$ cat config.mk
export PLATFORM = asap7
export DESIGN_NAME = router_pkt_ctrl
export DESIGN_NICKNAME = d
export VERILOG_FILES = /design/src/rtl/router_pkg.sv /design/src/rtl/router_parity_acc.sv /design/src/rtl/router_pkt_ctrl.sv
export SDC_FILE = /design/constraint.sdc
export NUM_CORES = 1
export LEC_CHECK = 0
export ABC_AREA = 0
export BUFFER_PORTS_ARGS = -buffer_cell BUFx2_ASAP7_75t_R
export CAP_MARGIN = 10
export CORE_AREA = 1.2 1.2 7.1 13
export CORNER = TC
export DETAILED_ROUTE_END_ITERATION = 10
export DIE_AREA = 0 0 8.3 14.2
export PLACE_DENSITY = 0.7
export SYNTH_ARGS = -nofsm -noshare
export SYNTH_HDL_FRONTEND = slang
export SYNTH_SLANG_ARGS = --single-unit
$ cat constraint.sdc
# times in ps, capacitances in fF
create_clock -name clk -period 940 [get_ports clk]
set_input_delay 94 -clock clk [delete_from_list [all_inputs] [get_ports clk]]
set_output_delay 94 -clock clk [all_outputs]
set_load 5 [all_outputs]
$ cat src/rtl/router_pkg.sv
// Shared types, header field layout and port helpers for the 1x3 router intake controller.
package router_pkg;

    localparam int unsigned DATA_W    = 8;
    localparam int unsigned NUM_PORTS = 3;
    localparam int unsigned ADDR_W    = 2;

    localparam int unsigned LEN_MSB  = 7;
    localparam int unsigned LEN_LSB  = 2;
    localparam int unsigned ADDR_MSB = 1;
    localparam int unsigned ADDR_LSB = 0;

    localparam int unsigned LEN_W = LEN_MSB - LEN_LSB + 1;
    // Remaining count covers L payload bytes plus the parity byte.
    localparam int unsigned CNT_W = LEN_W + 1;

    localparam logic [ADDR_W-1:0] ADDR_INVALID = 2'd3;

    typedef enum logic [2:0] {
        StIdle,
        StWaitEmpty,
        StLfd,
        StHdr,
        StLoad,
        StHold,
        StCheck,
        StDrop
    } state_e;

    // Invalid address yields an all-zero select, so it never touches a FIFO.
    function automatic logic [NUM_PORTS-1:0] port_onehot(input logic [ADDR_W-1:0] dest);
        logic [NUM_PORTS-1:0] sel;
        for (int unsigned p = 0; p < NUM_PORTS; p++) begin
            sel[p] = (dest == p[ADDR_W-1:0]);
        end
        return sel;
    endfunction

endpackage

$ cat src/rtl/router_parity_acc.sv
// Running XOR parity accumulator for one packet: clear, fold a byte, compare against
// the received parity byte.
module router_parity_acc
    import router_pkg::*;
(
    input  logic              clk,
    input  logic              rst,
    input  logic              clear,
    input  logic              fold,
    input  logic [DATA_W-1:0] din,
    input  logic [DATA_W-1:0] cmp,
    output logic              mismatch
);

    logic [DATA_W-1:0] acc_q, acc_d;

    // clear and fold together load din directly (used for the header byte).
    always_comb begin
        acc_d = acc_q;
        if (clear) begin
            acc_d = '0;
        end
        if (fold) begin
            acc_d = acc_d ^ din;
        end
    end

    always_ff @(posedge clk or posedge rst) begin
        if (rst) begin
            acc_q <= '0;
        end else begin
            acc_q <= acc_d;
        end
    end

    assign mismatch = (acc_q != cmp);

endmodule

$ cat src/rtl/router_pkt_ctrl.sv
// Packet-intake controller for the 1x3 router: header decode, FIFO write control with
// back-pressure, and optional parity check (enabled by defining ROUTER_PARITY_CHECK_EN).
module router_pkt_ctrl
    import router_pkg::*;
(
    input  logic                 clk,
    input  logic                 rst,
    input  logic                 pkt_valid,
    input  logic [DATA_W-1:0]    data_in,
    input  logic [NUM_PORTS-1:0] fifo_full,
    input  logic [NUM_PORTS-1:0] fifo_empty,
    input  logic [NUM_PORTS-1:0] soft_rst,
    output logic                 busy,
    output logic [NUM_PORTS-1:0] write_enb,
    output logic                 lfd_state,
    output logic [DATA_W-1:0]    data_out,
    output logic                 err,
    output logic                 pkt_done
);

    state_e state_q, state_d;

    logic [ADDR_W-1:0]    dest_q;
    logic [ADDR_W-1:0]    hdr_dest;
    logic [LEN_W-1:0]     hdr_len;
    logic [DATA_W-1:0]    hdr_q;
    logic [DATA_W-1:0]    data_out_q, data_out_d;
    logic [CNT_W-1:0]     remaining_q, remaining_d;
    logic [NUM_PORTS-1:0] write_enb_q, write_enb_d;
    logic [NUM_PORTS-1:0] dest_sel;
    logic                 lfd_q, lfd_d;
    logic                 dest_full, dest_empty, dest_abort, dest_we;
    logic                 can_take, accept, last_byte;

    assign hdr_dest = data_in[ADDR_MSB:ADDR_LSB];
    assign hdr_len  = data_in[LEN_MSB:LEN_LSB];

    assign dest_sel   = port_onehot(dest_q);
    assign dest_full  = |(fifo_full & dest_sel);
    assign dest_empty = |(fifo_empty & dest_sel);
    assign dest_abort = |(soft_rst & dest_sel);
    assign dest_we    = |(write_enb_q & dest_sel);
    assign last_byte  = (remaining_q == CNT_W'(1));

    always_comb begin
        unique case (state_q)
            StIdle:  busy = 1'b0;
            StLoad:  busy = dest_we && dest_full;
            StDrop:  busy = 1'b0;
            default: busy = 1'b1;
        endcase
    end

    // Once the count is exhausted, LOAD only waits for the parity write to commit.
    assign can_take = (state_q == StIdle) ||
                      (((state_q == StLoad) || (state_q == StDrop)) && (remaining_q != '0));
    assign accept   = pkt_valid && !busy && can_take;

    always_ff @(posedge clk or posedge rst) begin
        if (rst) begin
            state_q <= StIdle;
        end else begin
            state_q <= state_d;
        end
    end

    always_comb begin
        state_d = state_q;
        unique case (state_q)
            StIdle: begin
                if (accept) begin
                    if (hdr_dest == ADDR_INVALID) begin
                        state_d = StDrop;
                    end else if (|(fifo_empty & port_onehot(hdr_dest))) begin
                        state_d = StLfd;
                    end else begin
                        state_d = StWaitEmpty;
                    end
                end
            end
            StWaitEmpty: if (dest_empty) state_d = StLfd;
            StLfd:       state_d = StHdr;
            StHdr:       state_d = dest_full ? StHold : StLoad;
            StLoad: begin
                if (dest_we) begin
                    if (dest_full) begin
                        state_d = StHold;
                    end else if (remaining_q == '0) begin
                        state_d = StCheck;
                    end
                end
            end
            StHold:  if (!dest_full) state_d = (remaining_q == '0) ? StCheck : StLoad;
            StCheck: state_d = StIdle;
            StDrop:  if (accept && last_byte) state_d = StIdle;
            default: state_d = StIdle;
        endcase
        if ((state_q != StIdle) && dest_abort) begin
            state_d = StIdle;
        end
    end

    always_comb begin
        write_enb_d = '0;
        data_out_d  = data_out_q;
        lfd_d       = (state_d == StLfd);
        remaining_d = remaining_q;
        if (state_d == StHdr) begin
            write_enb_d = dest_sel;
            data_out_d  = hdr_q;
        end else if (state_d == StHold) begin
            write_enb_d = write_enb_q;
        end
        if ((state_q == StLoad) && accept && !dest_abort) begin
            write_enb_d = dest_sel;
            data_out_d  = data_in;
        end
        if (accept) begin
            remaining_d = (state_q == StIdle) ? CNT_W'(hdr_len) + CNT_W'(1)
                                              : remaining_q - CNT_W'(1);
        end
    end

    always_ff @(posedge clk or posedge rst) begin
        if (rst) begin
            hdr_q       <= '0;
            dest_q      <= '0;
            remaining_q <= '0;
            write_enb_q <= '0;
            data_out_q  <= '0;
            lfd_q       <= 1'b0;
        end else begin
            if ((state_q == StIdle) && accept) begin
                hdr_q  <= data_in;
                dest_q <= hdr_dest;
            end
            remaining_q <= remaining_d;
            write_enb_q <= write_enb_d;
            data_out_q  <= data_out_d;
            lfd_q       <= lfd_d;
        end
    end

    assign write_enb = write_enb_q;
    assign data_out  = data_out_q;
    assign lfd_state = lfd_q;
    assign pkt_done  = (state_q == StCheck);

`ifdef ROUTER_PARITY_CHECK_EN
    logic par_clear, par_fold, par_mismatch;

    // Header seeds the accumulator; payload bytes fold in; the parity byte does not.
    assign par_clear = accept && (state_q == StIdle);
    assign par_fold  = accept && ((state_q == StIdle) || ((state_q == StLoad) && !last_byte));

    router_parity_acc u_parity_acc (
        .clk      (clk),
        .rst      (rst),
        .clear    (par_clear),
        .fold     (par_fold),
        .din      (data_in),
        .cmp      (data_out_q),
        .mismatch (par_mismatch)
    );

    assign err = (state_q == StCheck) && par_mismatch && !dest_abort;
`else
    assign err = 1'b0;
`endif

endmodule

$ cat asap7_excerpts/config.mk
# From asap7/config.mk (excerpt)
# The design's config.mk overrides what is set with ?=.
export DONT_USE_CELLS          = *x1p*_ASAP7* *xp*_ASAP7*
export DONT_USE_CELLS          += SDF* ICG*
export MIN_ROUTING_LAYER       ?= M2
export MIN_CLK_ROUTING_LAYER   ?= M4
export MAX_ROUTING_LAYER       ?= M7
$ cat asap7_excerpts/tech.lef
# From asap7/lef/asap7_tech_1x_201209.lef (excerpt)
LAYER M2
  TYPE ROUTING ;
  DIRECTION HORIZONTAL ;
  WIDTH 0.018 ;
  PITCH 0.045 0.036 ;
END M2
LAYER M3
  TYPE ROUTING ;
  DIRECTION VERTICAL ;
  PITCH 0.036 ;
  WIDTH 0.018 ;
END M3
LAYER M4
  TYPE ROUTING ;
  DIRECTION HORIZONTAL ;
  PITCH 0.048 ;
  WIDTH 0.024 ;
END M4
LAYER M5
  TYPE ROUTING ;
  DIRECTION VERTICAL ;
  PITCH 0.048 ;
  WIDTH 0.024 ;
END M5
LAYER M6
  TYPE ROUTING ;
  DIRECTION HORIZONTAL ;
  PITCH 0.064 ;
  WIDTH 0.032 ;
END M6
LAYER M7
  TYPE ROUTING ;
  DIRECTION VERTICAL ;
  PITCH 0.064 ;
  WIDTH 0.032 ;
  TYPE ROUTING ;
  DIRECTION VERTICAL ;
END M7
# From asap7/lef/asap7sc7p5t_28_R_1x_220121a.lef (excerpt)
SITE asap7sc7p5t
  CLASS CORE ;
  SIZE 0.054 BY 0.270 ;
END asap7sc7p5t
$ cat asap7_excerpts/setRC.tcl
# From asap7/setRC.tcl (excerpt)
# kohm/um and fF/um, for estimates until the routed wires are extracted.
set_layer_rc -layer M2 -resistance 4.62311E-02 -capacitance 1.84542E-01
set_layer_rc -layer M3 -resistance 3.63251E-02 -capacitance 1.53955E-01
set_layer_rc -layer M4 -resistance 2.03083E-02 -capacitance 1.89434E-01
set_layer_rc -layer M5 -resistance 1.93005E-02 -capacitance 1.71593E-01
set_layer_rc -layer M6 -resistance 1.18619E-02 -capacitance 1.76146E-01
set_layer_rc -layer M7 -resistance 1.25311E-02 -capacitance 1.47030E-01
set_wire_rc -signal -resistance 3.23151E-02 -capacitance 1.73323E-01
set_wire_rc -clock -resistance 5.13971E-02 -capacitance 1.44549E-01
$ cat asap7_excerpts/cells.lib
/* Excerpt of the cell library that the flow read, with its values unchanged. It holds, for a
   selection of cell families, the type with the most instances after synthesis of the first run. It
   also covers part of the worst setup path after synthesis of the first run. Some of that path's
   arcs have their delay table, with only the index points near the path's slews and loads. Where
   several tables fit an arc's edges, the slowest sets its delay; tables that set no delay on this
   path are left out. Further tables are examples, with their first few index points only. All files
   have the units and conditions of the first. Other cells, attributes and tables are omitted. */
/* asap7/lib/NLDM/asap7sc7p5t_AO_RVT_TT_nldm_211120.lib.gz */
library (asap7sc7p5t_AO_RVT_TT_nldm_211120) {
  delay_model : table_lookup;
  capacitive_load_unit (1,ff);
  leakage_power_unit : "1pW";
  time_unit : "1ps";
  voltage_unit : "1V";
  nom_temperature : 25;
  nom_voltage : 0.7;
  operating_conditions (PVT_0P7V_25C) {
    process : 1;
    temperature : 25;
    voltage : 0.7;
  }
  lu_table_template (delay_template_7x7_x1) {
    variable_1 : input_net_transition;
    variable_2 : total_output_net_capacitance;
  }
  cell (AO21x1_ASAP7_75t_R) {
    area : 0.08748;
    leakage_power () {
      value : 121.333;
    }
    pin (Y) {
      direction : output;
      function : "(A1 * A2) + (B)";
    }
    pin (A1) {
      direction : input;
      capacitance : 0.556025;
    }
    pin (A2) {
      direction : input;
      capacitance : 0.57002;
    }
    pin (B) {
      direction : input;
      capacitance : 0.570737;
    }
  }
  cell (AO221x1_ASAP7_75t_R) {
    area : 0.1458;
    pin (Y) {
      direction : output;
      function : "(A1 * A2) + (B1 * B2) + (C)";
      timing () {
        related_pin : "B1";
        timing_sense : positive_unate;
        timing_type : combinational;
        when : "(A1 * !A2 * B2 * !C)";
        cell_rise (delay_template_7x7_x1) {
          index_1 ("10, 20, 40");
          index_2 ("0.72, 1.44");
          values ( \
            "24.4789, 28.224", \
            "27.6661, 31.3968", \
            "33.2897, 37.0929" \
          );
        }
      }
    }
    pin (A1) {
      direction : input;
      capacitance : 0.47191;
    }
    pin (A2) {
      direction : input;
      capacitance : 0.437606;
    }
    pin (B1) {
      direction : input;
      capacitance : 0.517836;
    }
    pin (B2) {
      direction : input;
      capacitance : 0.484954;
    }
    pin (C) {
      direction : input;
      capacitance : 0.481658;
    }
  }
}
/* asap7/lib/NLDM/asap7sc7p5t_INVBUF_RVT_TT_nldm_220122.lib.gz */
library (asap7sc7p5t_INVBUF_RVT_TT_nldm_211120) {
  cell (INVx1_ASAP7_75t_R) {
    area : 0.04374;
    leakage_power () {
      value : 51.1588;
    }
    pin (Y) {
      direction : output;
      function : "!A";
    }
    pin (A) {
      direction : input;
      capacitance : 0.619928;
    }
  }
}
/* asap7/lib/NLDM/asap7sc7p5t_OA_RVT_TT_nldm_211120.lib.gz */
library (asap7sc7p5t_OA_RVT_TT_nldm_211120) {
  lu_table_template (delay_template_7x7_x1) {
    variable_1 : input_net_transition;
    variable_2 : total_output_net_capacitance;
  }
  cell (OA21x2_ASAP7_75t_R) {
    area : 0.10206;
    leakage_power () {
      value : 177.822;
    }
    pin (Y) {
      direction : output;
      function : "(A1 * B) + (A2 * B)";
    }
    pin (A1) {
      direction : input;
      capacitance : 0.554684;
    }
    pin (A2) {
      direction : input;
      capacitance : 0.584891;
    }
    pin (B) {
      direction : input;
      capacitance : 0.572654;
    }
  }
  cell (OA31x2_ASAP7_75t_R) {
    area : 0.2187;
    pin (Y) {
      direction : output;
      function : "(A1 * B1) + (A2 * B1) + (A3 * B1)";
      timing () {
        related_pin : "A3";
        timing_sense : positive_unate;
        timing_type : combinational;
        cell_rise (delay_template_7x7_x1) {
          index_1 ("20, 40");
          index_2 ("1.44, 2.88");
          values ( \
            "29.3961, 33.2785", \
            "35.1633, 39.0822" \
          );
        }
      }
    }
    pin (A1) {
      direction : input;
      capacitance : 0.881756;
    }
    pin (A2) {
      direction : input;
      capacitance : 0.886317;
    }
    pin (A3) {
      direction : input;
      capacitance : 1.06364;
    }
    pin (B1) {
      direction : input;
      capacitance : 0.5018;
    }
  }
}
/* asap7/lib/NLDM/asap7sc7p5t_SEQ_RVT_TT_nldm_220123.lib */
library (asap7sc7p5t_SEQ_RVT_TT_nldm_220123) {
  lu_table_template (delay_template_7x7) {
    variable_1 : input_net_transition;
    variable_2 : total_output_net_capacitance;
  }
  power_lut_template (passive_power_template_7x1) {
    variable_1 : input_transition_time;
  }
  cell (DFFASRHQNx1_ASAP7_75t_R) {
    area : 0.37908;
    leakage_power () {
      value : 288.555;
    }
    pin (QN) {
      direction : output;
      function : "IQN";
      timing () {
        related_pin : "CLK";
        timing_sense : non_unate;
        timing_type : rising_edge;
        cell_fall (delay_template_7x7) {
          index_1 ("5, 10");
          index_2 ("2.88, 5.76");
          values ( \
            "67.2161, 80.6453", \
            "68.9454, 82.3745" \
          );
        }
      }
    }
    pin (CLK) {
      direction : input;
      capacitance : 0.462899;
      internal_power () {
        when : "(!D * !RESETN * !SETN * !QN)";
        rise_power (passive_power_template_7x1) {
          index_1 ("5, 10");
          values ( \
            "0.267014, 0.264108" \
          );
        }
      }
    }
    pin (D) {
      direction : input;
      capacitance : 0.561679;
    }
    pin (RESETN) {
      direction : input;
      capacitance : 0.73979;
    }
    pin (SETN) {
      direction : input;
      capacitance : 1.07945;
    }
    ff (IQN,IQNN) {
      clear : "!SETN";
      clocked_on : "CLK";
      next_state : "!D";
      preset : "!RESETN";
    }
  }
}
/* asap7/lib/NLDM/asap7sc7p5t_SIMPLE_RVT_TT_nldm_211120.lib.gz */
library (asap7sc7p5t_SIMPLE_RVT_TT_nldm_211120) {
  lu_table_template (delay_template_7x7_x1) {
    variable_1 : input_net_transition;
    variable_2 : total_output_net_capacitance;
  }
  cell (AND5x2_ASAP7_75t_R) {
    area : 0.2916;
    pin (Y) {
      direction : output;
      function : "(A * B * C * D * E)";
      timing () {
        related_pin : "D";
        timing_sense : positive_unate;
        timing_type : combinational;
        cell_fall (delay_template_7x7_x1) {
          index_1 ("20, 40, 80");
          index_2 ("5.76, 11.52");
          values ( \
            "40.091, 50.0823", \
            "47.4615, 57.4731", \
            "60.086, 70.1114" \
          );
        }
      }
    }
    pin (A) {
      direction : input;
      capacitance : 0.997415;
    }
    pin (B) {
      direction : input;
      capacitance : 0.948971;
    }
    pin (C) {
      direction : input;
      capacitance : 0.977818;
    }
    pin (D) {
      direction : input;
      capacitance : 0.947618;
    }
    pin (E) {
      direction : input;
      capacitance : 0.934934;
    }
  }
  cell (NAND2x1_ASAP7_75t_R) {
    area : 0.08748;
    leakage_power () {
      value : 91.2355;
    }
    pin (Y) {
      direction : output;
      function : "(!A) + (!B)";
    }
    pin (A) {
      direction : input;
      capacitance : 0.990183;
    }
    pin (B) {
      direction : input;
      capacitance : 0.990331;
    }
  }
  cell (OR5x1_ASAP7_75t_R) {
    area : 0.11664;
    pin (Y) {
      direction : output;
      function : "(A) + (B) + (C) + (D) + (E)";
      timing () {
        related_pin : "E";
        timing_sense : positive_unate;
        timing_type : combinational;
        cell_fall (delay_template_7x7_x1) {
          index_1 ("5, 10");
          index_2 ("2.88, 5.76");
          values ( \
            "57.2298, 69.0952", \
            "58.3369, 70.1981" \
          );
        }
      }
    }
    pin (A) {
      direction : input;
      capacitance : 0.516661;
    }
    pin (B) {
      direction : input;
      capacitance : 0.469667;
    }
    pin (C) {
      direction : input;
      capacitance : 0.468006;
    }
    pin (D) {
      direction : input;
      capacitance : 0.468636;
    }
    pin (E) {
      direction : input;
      capacitance : 0.505944;
    }
  }
}
Use of the excerpt's cells after synthesis of the first run.
Instances and area: INVx1 (number 34, total area 1.487 µm²); DFFASRHQNx1 (number 30, total area 11.372 µm²); OA21x2 (number 16, total area 1.633 µm²); AO21x1 (number 16, total area 1.400 µm²); NAND2x1 (number 15, total area 1.312 µm²); AO221x1 (number 9, total area 1.312 µm²); OA31x2 (number 2, total area 0.437 µm²); AND5x2 (number 1, total area 0.292 µm²); OR5x1 (number 1, total area 0.117 µm²); other types (29) (number 119, total area 13.209 µm²); all cells (number 243, total area 32.572 µm²).

Slew, load and delay along the worst setup path after synthesis of the first run. Ideal clock, no wire load.

Path type: register to register. Clock arrival at the launching flip-flop: 0.0 ps.

Arc by arc: DFFASRHQNx1 (arc CLK->QN, edges rise->fall, slew at the input 0.0 ps, load 4.60 fF, arc delay 73.5 ps); AND5x2 (arc D->Y, edges fall->fall, slew at the input 49.1 ps, load 3.76 fF, arc delay 46.9 ps); AND3x1 (arc C->Y, edges fall->fall, slew at the input 18.7 ps, load 0.51 fF, arc delay 19.3 ps); OR5x1 (arc E->Y, edges fall->fall, slew at the input 7.2 ps, load 3.33 fF, arc delay 59.6 ps); AOI21x1 (arc B->Y, edges fall->rise, slew at the input 34.4 ps, load 1.60 fF, arc delay 22.5 ps); OA31x2 (arc A3->Y, edges rise->rise, slew at the input 26.8 ps, load 1.72 fF, arc delay 32.1 ps); BUFx6f (arc A->Y, edges rise->rise, slew at the input 14.8 ps, load 7.01 fF, arc delay 21.3 ps); AO221x1 (arc B1->Y, edges rise->rise, slew at the input 14.6 ps, load 0.40 fF, arc delay 24.3 ps); OA211x2 (arc C->Y, edges rise->rise, slew at the input 11.1 ps, load 0.56 fF, arc delay 26.0 ps).

Data arrival time: 325.4 ps. Required time: 920.2 ps. Path slack: 594.8 ps.

==> flow_metrics.tcl, run 1 <==
set metrics [dict create \
    status "finished clean" \
    synth.distinct_cells 38 \
    power_density_nw_per_um2 7000 \
    skew_ps 3.22 \
    seqPwrFrac_pct 29.6 \
    synth_ff_type "DFFASRHQNx1" \
    syn_inst 243 \
    holdWs_ps 58.5 \
    p_leak_uw 0.0246 \
    die-width_um 8.30 \
    rsz0062_at_grt "no" \
    clk_path_buf_depth 2 \
    holdBufCountCts 0 \
    reg2reg_from "remaining_q[1]$_DFFE_PP0P_" \
    grt_pass1_vias 2240 \
    clkLatencyLatePin_ps 56 \
    cts_setup_buffers 0 \
    wl_m2_um 214 \
    area_delta_synth_final_pct 17.4 \
    endpoint "data_out[6]$_DFFE_PP0P_" \
    critPathKind "flop to flop" \
    vias_per_cell 6.33 \
    reg2reg_to "data_out[6]$_DFFE_PP0P_" \
    drt-total-wl_um 705 \
    dp.final_hpwl_um 560 \
    fin_cells 383 \
    p_int_uw 146 \
    netlist_area_um2 32.6 \
    grt_use_total_pct 7.45 \
    grt_pass1_wl_mm 1.08 \
    cp.arrival_ps 480 \
    m3_length_um 424 \
    cts.sinks 30 \
    grt_max_degree 31 \
    crit_required_ps 979 \
    clkTransAtPathRegs_ps 21 \
    max_slew_margin_pct 18.9 \
    io_buffer_count 33 \
    dp_cells 375 \
    setup_violations 0 \
    cts_made_buffers 5 \
    final_layout_size_suffix_gt1_share_pct 35.4 \
    io_pins 35 \
    route.m4.wl_um 43 \
    drtPass1Iterations 4 \
    finalHoldViolations 0 \
    floorplan.initialDensity_pct 48.1 \
    via_count 2425 \
    worstMarginPinSlew_ps 259 \
    final_nets 316 \
    ff2ff_path_depth 7 \
    grt_remaining_overflow 0 \
    endpoint_kind "flop" \
    crit_path_max_fanout 13 \
    fmax_mhz 2270 \
    power.clock.fraction_pct 11.9 \
    cts_tree "done" \
    final_cell_area_um2 38.2 \
    antenna_cells_inserted 0 \
    tns_ps 0 \
    drc_errors 0 \
    htree_num_levels 2 \
    core-area_um2 67.7 \
    cp-start-kind "flop" \
    drtIter0Drc 70 \
    maxCapViolCount 0 \
    gp_congestion 0.504 \
    antenna_left 0 \
    rrSetupSlack_ps 499 \
    pwr-share-comb_pct 58.5 \
    dieHeight_um 14.2 \
    post_cts_resized 0 \
    wl_per_cell_um 1.84 \
    die_area_um2 118 \
    avgSynthCellArea_um2 0.134 \
    clockRootBuffer "BUFx4" \
    place_area_um2 37.3 \
    drv_slew 0 \
    worst_hold_path_type "flop to flop" \
    ys_seq_area_share_pct 34.9 \
    p_sw_uw 122 \
    peakVddDrop_v 0.00439 \
    ys_warn_count 1 \
    period_minus_slack_ps 441 \
    row_count 43 \
    startpoint "remaining_q[1]$_DFFE_PP0P_" \
    synth-seq-cells 30 \
    p_sw_share_pct 45.6 \
    fin_crit_sh_pct 46.9 \
    synthArstFlopShare_pct 100 \
]
## placed cells by master, fill, tap and decap left out, types with 2 or more instances in the layout
cell	count
AND2x2	13
AND3x1	11
AO211x2	3
AO21x1	16
AO221x1	9
AO32x1	5
AOI211x1	3
AOI21x1	10
BUFx2	33
BUFx4	5
DFFASRHQNx1	30
INVx1	34
NAND2x1	15
NAND3x1	2
NOR2x1	2
OA211x2	12
OA21x2	16
OA31x2	2
OAI21x1	5
OAI22x1	3
OR2x2	10
OR3x1	8
TIEHIx1	30
XNOR2x2	2
XOR2x2	3
## layout make-up
class | instances | area, um2
clock buffer | 7 | 0.889
clock inverter | 1 | 0.0875
fill | 393 | 29.5
inverter | 35 | 1.55
multi-input combinational | 160 | 18.1
sequential | 30 | 11.4
tap | 86 | 2.51
tie | 31 | 1.36
timing repair buffer | 33 | 2.41
## sequential cells by signal, indices dropped and copies added (netlist names)
name         cells
lfd_state        1
dest_q           1
state_q          3
data_out         8
hdr_q            7
remaining_q      7
write_enb        3
## power by group through the flow
stage / clock, uW / combinational (uW) / sequential (uW)
5_1_grt: 33.6 / 163 / 80.4
3_3_place_gp: 0 / 156 / 80.0
2_1_floorplan: 0 / 155 / 69.4
4_1_cts: 32.6 / 157 / 79.1
6_report: 32.0 / 157 / 79.2
3_5_place_dp: 0 / 156 / 80.2
## how the worst min path moves through the flow
stage	end	depth (start not counted)	startpoint
2_1_floorplan	hdr_q[2]$_DFFE_PP0P_	1	hdr_q[2]$_DFFE_PP0P_
3_3_place_gp	hdr_q[2]$_DFFE_PP0P_	1	hdr_q[2]$_DFFE_PP0P_
3_5_place_dp	hdr_q[2]$_DFFE_PP0P_	1	hdr_q[2]$_DFFE_PP0P_
4_1_cts	hdr_q[2]$_DFFE_PP0P_	1	hdr_q[2]$_DFFE_PP0P_
5_1_grt	hdr_q[2]$_DFFE_PP0P_	1	hdr_q[2]$_DFFE_PP0P_
6_report	hdr_q[2]$_DFFE_PP0P_	1	hdr_q[2]$_DFFE_PP0P_
## per-stage QoR
stage	util, %	setup WS [ps]	power (uW)
floorplan	-	595	224
global placement	55.0	509	236
detailed placement	55.0	502	236
CTS	56.5	501	268
global route	56.5	483	277
finish	56.5	499	268
## synth_stat cells, types with 3 or more instances
master | instances | area, um2
INVx1 | 34 | 1.49
DFFASRHQNx1 | 30 | 11.4
AO21x1 | 16 | 1.40
OA21x2 | 16 | 1.63
NAND2x1 | 15 | 1.31
AND2x2 | 13 | 1.14
OA211x2 | 12 | 1.40
AND3x1 | 11 | 0.962
BUFx2 | 11 | 0.802
AOI21x1 | 10 | 1.17
OR2x2 | 10 | 0.875
AO221x1 | 9 | 1.31
OR3x1 | 8 | 0.700
AO32x1 | 5 | 0.583
OAI21x1 | 5 | 0.583
BUFx6f | 4 | 0.583
AO211x2 | 3 | 0.700
AOI211x1 | 3 | 0.525
OAI22x1 | 3 | 0.437
XOR2x2 | 3 | 0.481
## per-layer routing
layer / global-route usage [%] / share of wire, %
M7: 0 / 0
M6: 0 / 0
M5: 2.72 / 3.1
M4: 1.84 / 6.1
M3: 18.5 / 60
M2: 12.5 / 30
## critical path, stage by stage, from the launching register on
cell and delay (ps):
DFFASRHQNx1 87, AND5x2 46, AND3x1 20, OR5x1 90, OAI21x1 38, AOI211x1 47, NAND2x1 55, OA211x2 38
## cell families after synthesis
logic type | Yosys count | synth area share (%)
AND/OR/NAND/NOR | 67 | 19.6
XOR/XNOR | 5 | 2.46
buffers and inverters | 51 | 9.36
other | 2 | 0.269
flip-flops | 30 | 34.9
AO/OA/AOI/OAI | 88 | 33.4
Power figures use the tool's default switching activity.
==> run 2, diff against run 1 <==
--- a/config.mk
+++ b/config.mk
@@ -5,14 +5,14 @@
 export SDC_FILE = /design/constraint.sdc
 export NUM_CORES = 1
 export LEC_CHECK = 0
-export ABC_AREA = 0
+export ABC_AREA = 1
 export BUFFER_PORTS_ARGS = -buffer_cell BUFx2_ASAP7_75t_R
 export CAP_MARGIN = 10
-export CORE_AREA = 1.2 1.2 7.1 13
+export CORE_AREA = 1.2 1.2 7.4 13.6
 export CORNER = TC
 export DETAILED_ROUTE_END_ITERATION = 10
-export DIE_AREA = 0 0 8.3 14.2
-export PLACE_DENSITY = 0.7
+export DIE_AREA = 0 0 8.6 14.8
+export PLACE_DENSITY = 0.72
 export SYNTH_ARGS = -nofsm -noshare
 export SYNTH_HDL_FRONTEND = slang
 export SYNTH_SLANG_ARGS = --single-unit
==> constraint.sdc (replaced) <==
# times in ps, capacitances in fF
create_clock -name clk -period 375 [get_ports clk]
set_input_delay 37.5 -clock clk [delete_from_list [all_inputs] [get_ports clk]]
set_output_delay 37.5 -clock clk [all_outputs]
set_load 5 [all_outputs]
==> run 2 against run 1 <==
Against the previous run: die area rose by 8.0%; clock skew rose by 0.081 ps; hold slack worse by 53 ps; total power grew to 3.3 times the previous value; wire length grew 3.4%; design area grew 23%; sequential share of layout area decreased by 5.6 points; sequential power is 130% higher; sequential cell count is the same; combinational power grew to 4.0 times the previous value; worst setup slack worse by 500 ps; non-clock buffer count up 47; largest cell class unchanged.
==> flow_metrics.tcl, run 2 <==
set metrics [dict create \
    holdBufCountCts 0 \
    core-area_um2 74.8 \
    period_minus_slack_ps 374 \
    gp_congestion 0.516 \
    grt_pass1_wl_mm 1.17 \
    dieHeight_um 14.8 \
    holdWs_ps 5.01 \
    cts.sinks 30 \
    grt_use_total_pct 7.31 \
    worstMarginPinSlew_ps 259 \
    io_pins 35 \
    drt-total-wl_um 729 \
    grt_pass1_vias 2604 \
    layout_commonest_cell "BUFx3" \
    htree_num_levels 2 \
    syn_inst 284 \
    synth_top_area_share_pct 31.5 \
    grt_max_degree 31 \
    dp.final_hpwl_um 587 \
    cts_tree "done" \
    synth_ff_type "DFFASRHQNx1" \
    worst_hold_path_type "primary input to flop" \
    wl_per_cell_um 1.51 \
    die_area_um2 127 \
    drtIter0Drc 19 \
    drv_slew 0 \
    fin_cells 482 \
    power_density_nw_per_um2 18700 \
    ys_warn_count 1 \
    grt_remaining_overflow 0 \
    drtPass1Iterations 4 \
    avgSynthCellArea_um2 0.127 \
    clk_path_buf_depth 2 \
    vias_per_cell 5.44 \
    tns_ps 0 \
    place_area_um2 43.9 \
    maxCapViolCount 0 \
    area_delta_synth_final_pct 30.4 \
    antenna_cells_inserted 0 \
    cp-start-kind "flop" \
    final_layout_size_suffix_gt1_share_pct 36.0 \
    num-fill-cells 410 \
    synthArstFlopShare_pct 100 \
    antenna_left 0 \
    synth-seq-cells 30 \
    drc_errors 0 \
    clkTransAtPathRegs_ps 21 \
    endpoint_kind "flop" \
    p_leak_uw 0.0344 \
    netlist_area_um2 36.1 \
    synth_top_area_cell "DFFASRHQNx1" \
    cp.arrival_ps 413 \
    synthTopCellsByArea "DFFASRHQNx1 31%, NOR2x1 8.0%, NAND2x1 7.8%" \
    final_cell_area_um2 47.1 \
    ys_seq_area_share_pct 31.5 \
    crit_required_ps 413 \
    via_count 2622 \
    rsz0062_at_grt "yes" \
    floorplan.initialDensity_pct 48.3 \
    fmax_mhz 2670 \
    finalHoldViolations 0 \
    row_count 45 \
    status "finished clean" \
    largest_reg_flops 8 \
    final_cell_mix "40 x BUFx3, 38 x INVx1, 33 x NOR2x1, 33 x BUFx2" \
    crit_path_max_fanout 8 \
    max_slew_margin_pct 18.9 \
    yosysMostFrequentCell "INVx1" \
    dp_cells 453 \
    clkLatencyLatePin_ps 55 \
    setup_violations 0 \
    io_buffer_count 33 \
    skew_ps 3.30 \
    clockRootBuffer "BUFx4" \
    synth.distinct_cells 35 \
    die-width_um 8.60 \
    cts_made_buffers 5 \
    peakVddDrop_v 0.00354 \
    critPathKind "flop to flop" \
    rrSetupSlack_ps 0.8 \
    final_nets 411 \
    fin_crit_sh_pct 99.8 \
    synth_common_cells "40 x INVx1, 33 x NOR2x1, 32 x NAND2x1" \
]
## run 2: cell types whose count changed in the layout (fill, tap and decap cells not counted), moves of 11 or more
| cell | delta |
|---|---|
| BUFx3 | +40 |
| NAND2x1 | +13 |
| OA211x2 | -11 |
| NAND2x2 | +21 |
| OA21x2 | -16 |
| OAI21x1 | +11 |
| NOR2x1 | +31 |
## run 2: layer usage
layer / global-route usage (%) / wire, um / share of wire, %
M5: 2.67 / 25 / 3.4
M7: 0 / 0 / 0
M4: 1.45 / 33 / 4.5
M2: 11.8 / 220 / 30
M6: 0 / 0 / 0
M3: 18.9 / 451 / 62
## run 2: report_power, final
group	switching, uW	internal, uW
sequential	31.5	147
clock	34.8	45.3
combinational	350	271
## run 2: worst max-delay path: stages (launching register included)
cell         delay [ps]
DFFASRHQNx1          69
BUFx6f               31
INVx8                12
NOR2x2               13
NAND2x2              13
NAND3x1              16
AOI21x1              19
BUFx3                23
NAND2x1               9
NAND2x1              16
BUFx3                22
AOI21x1               9
NOR2x1               17
NAND2x1              15
OAI21x1              16
BUFx6f               24
NAND2x1              15
NAND2x2              13
## run 2: through the flow
step | utilization (%) | total power, uW | worst slack [ps]
after floorplan | - | 633 | -13.6
after detailed placement | 58.7 | 742 | -9.69
after global routing | 63.0 | 913 | -11.8
after global placement | 58.7 | 738 | -4.42
final | 63.0 | 880 | 0.833
after CTS | 61.4 | 852 | 0.448
## run 2: path summary, 6_finish.rpt
| check | from | end | cells past startpoint |
|---|---|---|---|
| min | data_in[6] | hdr_q[6]$_DFFE_PP0P_ | 2 |
| min reg2reg | hdr_q[2]$_DFFE_PP0P_ | hdr_q[2]$_DFFE_PP0P_ | 1 |
| max | hdr_q[1]$_DFFE_PP0P_ | data_out[6]$_DFFE_PP0P_ | 17 |
| max reg2reg | hdr_q[1]$_DFFE_PP0P_ | data_out[6]$_DFFE_PP0P_ | 17 |
| min in group asynchronous | rst | data_out[6]$_DFFE_PP0P_ | 2 |
| max in group asynchronous | rst | state_q[1]$_DFF_PP0_ | 2 |
## run 2: cell families after synthesis
group | Yosys count | synth area share [%]
buf+inv | 57 | 9.81
simple gates | 131 | 39.0
compound gates | 61 | 18.2
xor+xnor | 3 | 1.33
flops | 30 | 31.5
other cells | 2 | 0.242
## run 2: layout make-up
cell class | count | area, um2 | share of cell area, %
Timing Repair Buffer | 80 | 6.93 | 14.7
Sequential cell | 30 | 11.4 | 24.1
Tie cell | 31 | 1.36 | 2.88
Tap cell | 90 | 2.62 | 5.57
Inverter | 48 | 2.39 | 5.08
Multi-Input combinational cell | 195 | 21.4 | 45.5
Clock buffer | 7 | 0.889 | 1.89
Clock inverter | 1 | 0.0875 | 0.186
## run 2: timing repair
item                       CTS  global route
resized for setup            3             2
setup endpoints to repair   11             9
pin swaps                    4            17
gates cloned                 1             0
setup buffers               10            10
==> run 3, diff against run 2 <==
--- a/config.mk
+++ b/config.mk
@@ -8,11 +8,13 @@
 export ABC_AREA = 1
 export BUFFER_PORTS_ARGS = -buffer_cell BUFx2_ASAP7_75t_R
 export CAP_MARGIN = 10
-export CORE_AREA = 1.2 1.2 7.4 13.6
+export CELL_PAD_IN_SITES_DETAIL_PLACEMENT = 1
+export CELL_PAD_IN_SITES_GLOBAL_PLACEMENT = 2
+export CORE_AREA = 1.2 1.2 8.5 15.9
 export CORNER = TC
 export DETAILED_ROUTE_END_ITERATION = 10
-export DIE_AREA = 0 0 8.6 14.8
-export PLACE_DENSITY = 0.72
+export DIE_AREA = 0 0 9.7 17.1
+export PLACE_DENSITY_LB_ADDON = 0.1
 export SYNTH_ARGS = -nofsm -noshare
 export SYNTH_HDL_FRONTEND = slang
 export SYNTH_SLANG_ARGS = --single-unit
==> run 3 against run 2 <==
Against the previous run: clock power up 2%; sequential share of layout area decreased by 0.56 points; design area increased by 2.4%; clock skew increased by 0.38 ps; via count rose by 1.0%; the flow now finishes with violations (setup timing); core utilization is 16 points lower; critical endpoint is now data_out[5]$_DFFE_PP0P_; first-iteration DRC count up 100%; maximum frequency is 0.33% lower; final cell count grew 4.1%.
==> flow_metrics.tcl, run 3 (synthesis results as in run 2) <==
set metrics [dict create \
    reg2reg_to "data_out[5]$_DFFE_PP0P_" \
    fin_crit_sh_pct 100 \
    htree_num_levels 2 \
    die_area_um2 166 \
    final_nets 415 \
    io_buffer_count 33 \
    final_cell_area_um2 48.2 \
    dp.final_hpwl_um 711 \
    grt_use_total_pct 6.68 \
    hold_depth 2 \
    maxCapViolCount 0 \
    critPathKind "flop to flop" \
    floorplan.initialDensity_pct 34.9 \
    grt_pass1_wl_mm 1.40 \
    drtIter0Drc 38 \
    via_count 2649 \
    cp.buffers_inverters 4 \
    max_slew_margin_pct 69.1 \
    dp_slack_ps -0.0533 \
    drc_errors 0 \
    cp_slowest_cell "DFFASRHQNx1" \
    clkLatencyLatePin_ps 55 \
    wl_per_cell_um 1.72 \
    p_int_uw 466 \
    min_to "hdr_q[6]$_DFFE_PP0P_" \
    rsz0062_at_grt "yes" \
    power.clock.fraction_pct 9.2 \
    finalHoldViolations 0 \
    cts_tree "done" \
    peakVddDrop_v 0.00308 \
    rrSetupSlack_ps -0.4 \
    finalWorstSetupSlack_ps -0.421 \
    worstMarginPinSlew_ps 99.0 \
    fmax_mhz 2660 \
    gp_congestion 0.545 \
    cts.sinks 30 \
    core-area_um2 104 \
    seqPwrFrac_pct 19.6 \
    p_sw_uw 428 \
    final_cell_mix "43 x BUFx3, 38 x INVx1, 33 x BUFx2" \
    die-width_um 9.70 \
    status "complete, but fails checks" \
    crit_path_max_fanout 8 \
    violations "setup timing" \
    max_stage_delay_ps 67 \
    grt_use_m3_pct 17.2 \
    power_density_nw_per_um2 18500 \
    reg2reg_from "hdr_q[1]$_DFFE_PP0P_" \
    worst_hold_path_type "primary input to flop" \
    drv_slew 0 \
    pwr-share-comb_pct 71.2 \
    drtPass1Iterations 4 \
    grt_pass1_vias 2808 \
    dieHeight_um 17.1 \
    endpoint_kind "flop" \
    setup_violations 3 \
    largest_reg_flops 8 \
    use_m2_pct 11.0 \
    drt-total-wl_um 865 \
    holdWs_ps 7.45 \
    period_minus_slack_ps 375 \
    skew_ps 3.68 \
    area_delta_synth_final_pct 33.5 \
    grt_remaining_overflow 0 \
    crit_required_ps 414 \
    clockRootBuffer "BUFx4" \
    path_cells "BUFx6f, INVx8, NOR2x2, NAND2x2, NAND3x1, AOI21x1, OAI21x1, OAI21x1, BUFx3, NAND2x1, NOR2x1, NAND2x1, OAI21x1, BUFx6f, NAND2x2, NAND2x2" \
    cp-start-kind "flop" \
    clk_path_buf_depth 2 \
    ff2ff_path_depth 16 \
    final_layout_size_suffix_gt1_share_pct 37.6 \
    vias_per_cell 5.28 \
    cp.arrival_ps 414 \
    antenna_left 0 \
    p_sw_share_pct 47.9 \
    clkTransAtPathRegs_ps 22 \
    row_count 53 \
    tns_ps -0.780 \
    busiest_layer "M3" \
    io_pins 35 \
    holdBufCountCts 0 \
    grt_max_degree 31 \
    p_leak_uw 0.0356 \
    antenna_cells_inserted 0 \
    path_delay_family "simple AND/OR/NAND/NOR gates" \
    min_from "data_in[6]" \
    place_area_um2 45.2 \
    layout_commonest_cell "BUFx3" \
    use_m4_pct 1.29 \
    cts_made_buffers 5 \
    report.power.total_uw 894 \
]
run 3: changes by cell type in the layout (fill, tap and decap cells not counted):
cell,change
NAND2x2,+3
BUFx3,+3
BUFx6f,+1
NOR2x2,+1
NAND2x1,-3
NOR2x1,-1
run 3: what timing repair did:
| action | CTS | global route |
|---|---|---|
| endpoints found under the setup margin | 8 | 11 |
| setup buffers | 9 | 6 |
| gates cloned | 1 | 0 |
| pin swaps | 7 | 6 |
| gates resized for setup | 4 | 8 |
run 3: cell type report:
type	instances	area (um2)
sequential	30	11.4
clock buffer	7	0.889
multi-input combinational	195	21.7
tie	31	1.36
tap	106	3.09
timing repair buffer	84	7.33
inverter	48	2.39
fill	731	55.3
clock inverter	1	0.0875
run 3: metal layers:
| metal | routed length, um | share of wire [%] | vias up |
|---|---|---|---|
| M1 | - | - | 1089 |
| M2 | 258 | 30 | 1455 |
| M3 | 545 | 63 | 81 |
| M4 | 33 | 3.8 | 24 |
| M5 | 27 | 3.1 | 0 |
| M6 | 0 | 0 | 0 |
| M7 | 0 | 0 | - |
run 3: worst max path at each step:
stage                                     start                  endpoint  cells after the start
after floorplan            state_q[1]$_DFF_PP0_   data_out[0]$_DFFE_PP0P_                     13
after global routing       hdr_q[1]$_DFFE_PP0P_   data_out[4]$_DFFE_PP0P_                     16
after CTS                  hdr_q[1]$_DFFE_PP0P_   data_out[0]$_DFFE_PP0P_                     16
after detailed placement   state_q[2]$_DFF_PP0_  write_enb[0]$_DFFE_PP0P_                     13
final                      hdr_q[1]$_DFFE_PP0P_   data_out[5]$_DFFE_PP0P_                     16
after global placement    dest_q[0]$_DFFE_PP0P_   data_out[3]$_DFFE_PP0P_                     15
run 3: power groups by stage:
stage | Sequential (uW) | Combinational, uW | Clock, uW
CTS | 176 | 615 | 83.9
global placement | 180 | 582 | 0
global route | 178 | 669 | 86.6
floorplan | 183 | 450 | 0
finish | 175 | 636 | 81.9
detailed placement | 181 | 585 | 0
run 3: metrics by stage:
stage	util (%)	instances
after floorplan	-	313
after CTS	45.6	496
after global placement	43.6	478
after detailed placement	43.6	478
final	46.6	502
after global routing	46.6	502
